<file path="config.mk">
export PLATFORM = asap7
export DESIGN_NAME = mux_scan_sel
export DESIGN_NICKNAME = d
export VERILOG_FILES = /design/src/rtl/mux_scan_sel.sv
export SDC_FILE = /design/constraint.sdc
export NUM_CORES = 1
export LEC_CHECK = 0
export ABC_AREA = 0
export BUFFER_PORTS_ARGS = -buffer_cell BUFx3_ASAP7_75t_R
export CORE_ASPECT_RATIO = 0.75
export CORE_MARGIN = 1.2
export CORE_UTILIZATION = 47
export CORNER = BC
export DETAILED_ROUTE_END_ITERATION = 8
export GPL_TIMING_DRIVEN = 0
export HOLD_SLACK_MARGIN = 10.0
export PLACE_DENSITY = 0.81
export SLEW_MARGIN = 40
export SYNTH_ARGS = -nofsm -noshare
export SYNTH_HDL_FRONTEND = slang
export SYNTH_SLANG_ARGS = --single-unit
</file>
<file path="constraint.sdc">
# times in ps, capacitances in fF
create_clock -name clk -period 140 [get_ports clk]
set_input_delay 28 -clock clk [delete_from_list [all_inputs] [get_ports clk]]
set_output_delay 28 -clock clk [all_outputs]
set_load 0.5 [all_outputs]
</file>
<file path="src/rtl/mux_scan_sel.sv">
// mux_scan_sel: N-channel, W-bit registered multiplexer.
// Direct mode selects a channel by index. Scan mode round-robins over an
// enable mask and holds each channel for DWELL cycles.
module mux_scan_sel #(
  parameter int N_CH  = 4,
  parameter int W     = 1,
  parameter int DWELL = 4,
  parameter int SELW  = $clog2(N_CH)
) (
  input  logic              clk,
  input  logic              rst,
  input  logic [N_CH*W-1:0] din,
  input  logic [SELW-1:0]   sel,
  input  logic              mode,
  input  logic [N_CH-1:0]   ch_en,
  input  logic              start,
  output logic [W-1:0]      y,
  output logic [SELW-1:0]   y_ch,
  output logic              y_vld,
  output logic              busy,
  output logic              wrap
);

  localparam int CNTW = (DWELL > 1) ? $clog2(DWELL) : 1;
  localparam logic [CNTW-1:0] CNT_LAST = CNTW'(DWELL - 1);

  typedef enum logic {IDLE, SCAN} state_t;

  state_t          state;
  logic [SELW-1:0] cur;
  logic [CNTW-1:0] cnt;

  logic [W-1:0]    ch_data [N_CH];
  logic [SELW-1:0] low_idx;
  logic            low_found;
  logic [SELW-1:0] above_idx;
  logic            above_found;
  logic [SELW-1:0] nxt_idx;
  logic            direct_ok;
  logic [W-1:0]    direct_data;

  // Unpack the flat channel bus into an indexable array
  always_comb begin
    for (int unsigned i = 0; i < N_CH; i++) begin
      ch_data[i] = din[i*W +: W];
    end
  end

  // Find the lowest enabled channel and the first enabled channel above cur
  always_comb begin
    low_idx     = '0;
    low_found   = 1'b0;
    above_idx   = '0;
    above_found = 1'b0;
    for (int unsigned i = 0; i < N_CH; i++) begin
      if (ch_en[i] && !low_found) begin
        low_idx   = SELW'(i);
        low_found = 1'b1;
      end
      if (ch_en[i] && !above_found && (SELW'(i) > cur)) begin
        above_idx   = SELW'(i);
        above_found = 1'b1;
      end
    end
    // Falling back to the lowest index means the pass has wrapped
    nxt_idx = above_found ? above_idx : low_idx;
  end

  // Direct-mode data; indices past the last channel give an invalid zero
  always_comb begin
    direct_ok   = ({1'b0, sel} < (SELW+1)'(N_CH));
    direct_data = '0;
    if (direct_ok) begin
      direct_data = ch_data[sel];
    end
  end

  // Scan FSM and registered outputs
  always_ff @(posedge clk) begin
    if (rst) begin
      state <= IDLE;
      cur   <= '0;
      cnt   <= '0;
      y     <= '0;
      y_ch  <= '0;
      y_vld <= 1'b0;
      busy  <= 1'b0;
      wrap  <= 1'b0;
    end else if (!mode) begin
      // Direct capture also cancels any running scan
      state <= IDLE;
      cnt   <= '0;
      y     <= direct_data;
      y_ch  <= sel;
      y_vld <= direct_ok;
      busy  <= 1'b0;
      wrap  <= 1'b0;
    end else begin
      case (state)
        IDLE: begin
          y_vld <= 1'b0;
          wrap  <= 1'b0;
          busy  <= 1'b0;
          if (start && low_found) begin
            state <= SCAN;
            cur   <= low_idx;
            cnt   <= '0;
            busy  <= 1'b1;
          end
        end
        SCAN: begin
          y     <= ch_data[cur];
          y_ch  <= cur;
          y_vld <= 1'b1;
          if (cnt == CNT_LAST) begin
            cnt <= '0;
            if (!low_found) begin
              state <= IDLE;
              busy  <= 1'b0;
              wrap  <= 1'b0;
            end else begin
              cur  <= nxt_idx;
              wrap <= !above_found;
            end
          end else begin
            cnt  <= cnt + 1'b1;
            wrap <= 1'b0;
          end
        end
        default: begin
          state <= IDLE;
          busy  <= 1'b0;
          y_vld <= 1'b0;
          wrap  <= 1'b0;
        end
      endcase
    end
  end

endmodule

</file>
==> reports/summary.txt, run 1 <==
via count -> 931
power density over the cells -> 20,400 mW/mm^2
share of cells above drive strength 1 -> 44.8%
syn_nets -> 106
worst setup margin -> 0.862 ps
vias in the first global route -> 802
antenna-violating nets left -> 0
vias per cell -> 6.08
IO buf count -> 19
Worst Path Class, Setup -> reg2reg
Routed WL -> 213 um
largest net degree at the start of global routing -> 10
RSZ-0062 raised after global routing -> yes
synth warn -> 1
Final Max Tran Viols -> 0
clk sinks -> 11
Pleak -> 9.53 nW
endpoints failing hold -> 0
Gate Count Post-Synth -> 92
ys async rst share -> 0%
n_diodes -> 0
Total GRT Usage -> 5.12%
Post-Syn Area -> 10.3 sq um
FMAX -> 7190 MHz
Clock Latency Late Sink -> 30 ps
Placeable Area -> 20.2 sq um
Max clock buf depth -> 2
GR Overflow Total -> 0
fin area -> 14.2 sq um
register bit total from synthesis -> 11
worst setup slack after placement -> -7.90 ps
die area -> 50.3 sq um
WL per Instance -> 1.39 um
Main synth FF type -> DFFHQNx1
M2 WL -> 77 um
Final Critical Period -> 139 ps
CP endpoint kind -> flip-flop
root buf cell -> BUFx2
first-pass GRT wire length -> 327 um
DP HPWL -> 159 um
H-tree depth -> 1
Final nets -> 140
Max Cap Violations -> 0
kind of start point of the critical path -> flip-flop
Area growth syn-to-layout -> 37.5%
Worst Path Max Fanout -> 4
Starting Density -> 50.9%
CTS tree -> built
total power -> 0.289 mW
slew margin rel. -> 89.6%
post-route clock period utilization -> 99.4%
M4 Wirelength -> 24 um
endpoints failing setup -> 0
CP Data Arrival Time -> 162 ps
setup TNS -> 0 ps
DR WL M3 -> 98 um
Hold WC Path Type -> in2reg
clk slew on worst S/H paths -> 16 ps
sequential fraction of the synthesis area -> 31.2%
final setup skew -> 2.19 ps
Initial DRC Count -> 24
First-pass DRT Iterations -> 2
Site Rows -> 14
Unique masters post-synth -> 21
IO Pins -> 20
CTS buffer count -> 3
IR drop worst, VDD -> 8.26 mV
DR DRC count -> 0
chip width -> 7.80 um
critical path data required time -> 163 ps
Cell Area, Placed -> 12.8 sq um
Avg Cell Area, Syn -> 0.112 sq um
Slew @ Worst Pin -> 33.4 ps
routability cong. -> 0.489
die height -> 6.45 um
outcome -> finished clean
-- sequential cells by signal (all words and copies together), names as in the netlist --
name and cells:
y_vld 1, cur 2, cnt 2, y 1, busy 1, wrap 1
state 1, y_ch 2
-- timing repair --
item	in CTS	in global routing
resized for setup	2	4
gates cloned	0	0
hold buffers	1	0
endpoints found under the setup margin	3	5
pin swaps	0	6
endpoints found under the hold margin	2	0
setup buffers	4	5
-- cell type report --
class / instances / area [sq um]
Buffer: 2 / 0.292
Clock buffer: 4 / 0.292
Fill cell: 104 / 6.05
Inverter: 20 / 0.904
Multi-Input combinational cell: 59 / 6.01
Sequential cell: 11 / 3.21
Tap cell: 28 / 0.816
Timing Repair Buffer: 29 / 2.64
-- through the flow --
step | hold WS [ps] | utilization, % | instances
after global placement | 37.6 | 63.2 | 139
after CTS | 15.0 | 67.2 | 148
after global routing | 14.4 | 70.1 | 153
after floorplan | 22.7 | - | 92
final | 15.2 | 70.1 | 153
after detailed placement | 37.5 | 63.2 | 139
-- cell usage after synthesis (3+ instances only) --
master / n / area, sq um
AO221x1: 3 / 0.437
INVx1: 19 / 0.831
AO21x1: 8 / 0.700
OA211x2: 6 / 0.700
OA21x2: 5 / 0.510
NOR2x1: 6 / 0.525
OR4x1: 3 / 0.306
AND2x2: 4 / 0.350
NAND2x1: 10 / 0.875
AOI21x1: 3 / 0.350
DFFHQNx1: 11 / 3.21
OR3x1: 5 / 0.437
-- power breakdown --
group          internal (mW)  total, mW  leakage [nW]  switching, mW
sequential             0.125      0.128          1.79        0.00323
clock                 0.0379     0.0779         0.174         0.0401
combinational         0.0466     0.0829          7.56         0.0363
-- worst paths after layout --
check	start	slack, ps	end	cells past startpoint
min	rst	15	cur[1]	3
max reg2reg	cnt[1]	0.9	cur[1]	4
max	cnt[1]	0.9	cur[1]	4
min reg2reg	y	55	y	2
-- kinds of logic after synthesis --
logic type	synth area share [%]
and+or+nand+nor	28.3
AOI/OAI and AO/OA	29.3
buffers and inverters	11.2
DFF	31.2
-- critical path: stages, from the launching register on --
cell and delay [ps]:
DFFHQNx1 45, OR3x1 23, AO221x2 29, AO221x1 25, AOI21x1 10
-- layer usage --
layer  vias to the layer above  share of wire [%]  GRT usage [%]
M1                         376                  -              -
M2                         471                 36           11.1
M3                          67                 46           8.83
M4                          17                 11           2.94
M5                           0                5.6           2.45
M6                           0                  0              0
M7                           -                  0              0
-- cell usage in the layout, fill, tap and decap left out --
cell      netlist  layout
NAND2x1        10       9
INVx1          19      18
AOI221x1        1       1
AO21x1          8       8
BUFx3           0      26
BUFx2           0       5
OA211x2         6       6
OR3x1           5       5
AO32x1          1       1
OA21x2          5       5
AND3x1          1       1
NAND2x2         0       1
AND4x1          1       1
AOI21x1         3       3
OR2x2           1       1
AO221x2         0       1
AND2x2          4       4
DFFHQNx1       11      11
AO221x1         3       2
AND2x4          1       1
OR4x1           3       3
NOR2x1          6       6
INVx2           1       2
BUFx6f          1       4
Power figures use the tool's default switching activity.
==> inputs of run 2 (changes only) <==
Settings changed: CELL_PAD_IN_SITES_DETAIL_PLACEMENT from default to 0, CELL_PAD_IN_SITES_GLOBAL_PLACEMENT from default to 2, CORE_UTILIZATION 47 to 28, CTS_CLUSTER_SIZE from default to 12, PLACE_DENSITY 0.81 to 0.8.
==> run 2 against run 1 <==
  * Clock skew fell by 0.27 ps
  * Setup slack lost 0.55 ps
  * Critical path type unchanged
  * Sequential share of layout area rose by 0.48 points
  * Die area rose by 43%
  * Register-to-register slack about the same
  * Non-clock buffer count down 5
  * Cell count grew 2.0%
  * Highest routed layer unchanged
  * Sequential power about the same
  * First-iteration DRC count down 38%
  * Critical path depth stayed put
  * Clock power rose by 0.5%
  * Via count down 9.1%
==> reports/summary.txt, run 2 (synthesis results as in run 1) <==
outcome -> finished clean
placed insts -> 147
Crit path depth -> 4
IO Pins -> 20
final setup skew -> 1.92 ps
n_diodes -> 0
antenna-violating nets left -> 0
Total GRT Usage -> 3.63%
clk sinks -> 11
Max clock buf depth -> 2
Slew @ Worst Pin -> 34.6 ps
post-route clock period utilization -> 99.8%
CP delay by family, top -> compound AO/OA/AOI/OAI gates
Clock Latency Late Sink -> 30 ps
Max Cap Violations -> 0
Final Max Tran Viols -> 0
Area growth syn-to-layout -> 34.7%
most common cell after layout, fill and taps aside -> BUFx3
Site Rows -> 18
Pleak -> 8.72 nW
Starting Density -> 30.6%
Final Critical Period -> 140 ps
chip width -> 9.40 um
Min-Delay Path Depth -> 3
crit path launch -> cnt[1]
WL per Instance -> 1.34 um
DR WL M3 -> 86 um
worst path cell trace -> OR3x1, AO221x2, AO221x1, AOI21x1
WHS -> 15.3 ps
max incr delay on CP -> 44 ps
slew margin rel. -> 89.2%
critical path data required time -> 162 ps
vias in the first global route -> 828
First-pass DRT Iterations -> 3
FMAX -> 7160 MHz
share of cells above drive strength 1 -> 42.5%
H-tree depth -> 1
power density over the cells -> 20,600 mW/mm^2
non-filler instance count after layout -> 156
Bufs and invs on worst path -> 0
root buf cell -> BUFx2
biggest regs -> cnt (2), cur (2), y_ch (2)
worst setup slack after placement -> -8.76 ps
IR drop worst, VDD -> 3.61 mV
die height -> 7.65 um
setup TNS -> 0 ps
Initial DRC Count -> 15
CTS buffer count -> 3
DR top layer -> M5
largest net degree at the start of global routing -> 10
kind of start point of the critical path -> flip-flop
first-pass GRT wire length -> 340 um
Worst Path Max Fanout -> 4
Routed WL -> 209 um
CTS tree -> built
reg2reg start -> cnt[1]
worst reg2reg setup slack -> 0.3 ps
Worst Path Class, Setup -> reg2reg
Placeable Area -> 33.6 sq um
worst setup path endpoint -> cur[1]
CP endpoint kind -> flip-flop
IO buf count -> 19
vias per cell -> 5.42
clk slew on worst S/H paths -> 16 ps
RSZ-0062 raised after global routing -> yes
via count -> 846
M4 Wirelength -> 13 um
die area -> 71.9 sq um
DP HPWL -> 165 um
Hold WC Path Type -> in2reg
commonest cells after routing, fill and taps aside -> BUFx3 (22), INVx1 (18), DFFHQNx1 (11), NAND2x1 (9), AO21x1 (8)
critical path's slowest cell -> DFFHQNx1
GR Overflow Total -> 0
Final nets -> 135
R2R cell count -> 4
M2 WL -> 95 um
endpoints failing setup -> 0
worst setup margin -> 0.314 ps
DR DRC count -> 0
CP Data Arrival Time -> 162 ps
reg2reg end -> cur[1]
routability cong. -> 0.469
endpoints failing hold -> 0
-- run 2: worst min-delay path by stage --
| stage | to | start |
|---|---|---|
| after floorplan | cur[1] | rst |
| after detailed placement | cur[1] | rst |
| final | cur[1] | rst |
| after global placement | cur[1] | rst |
| after CTS | cur[1] | rst |
| after global routing | cur[1] | rst |
-- run 2: metal layers --
metal  up-vias  global-route usage, %
M7           -                      0
M6           0                      0
M5           0                   2.27
M4          14                  0.964
M3          40                   6.20
M2         426                   8.47
M1         366                      -
-- run 2: what timing repair did --
item,4_1_cts,5_1_grt
gates resized for setup,1,2
hold buffers,1,0
pin swaps,0,3
setup buffers,4,0
hold endpoints to repair,2,0
setup endpoints to repair,2,4
-- run 2: metrics by stage --
stage | power [mW] | util (%) | cell area [sq um]
after floorplan | 0.179 | - | 10.3
after global routing | 0.294 | 41.3 | 13.9
after global placement | 0.206 | 38.7 | 13.0
final | 0.285 | 41.3 | 13.9
after CTS | 0.286 | 41.1 | 13.8
after detailed placement | 0.206 | 38.7 | 13.0
-- run 2: tightest hold or removal path: stages --
cell and delay, ps:
BUFx2 10, BUFx3 13, AOI21x1 6
-- run 2: layout make-up --
cell class	instances	area [sq um]
fill	182	19.7
sequential	11	3.21
tap	36	1.05
buffer	2	0.262
multi-input combinational	59	6.01
timing repair buffer	24	2.14
inverter	20	0.904
clock buffer	4	0.292
-- run 2: report_power, final --
group          internal (mW)  total, mW  switching [mW]
Combinational         0.0439     0.0793          0.0354
Clock                 0.0379     0.0783          0.0404
Sequential             0.125      0.128         0.00315
Total                  0.206      0.285          0.0790
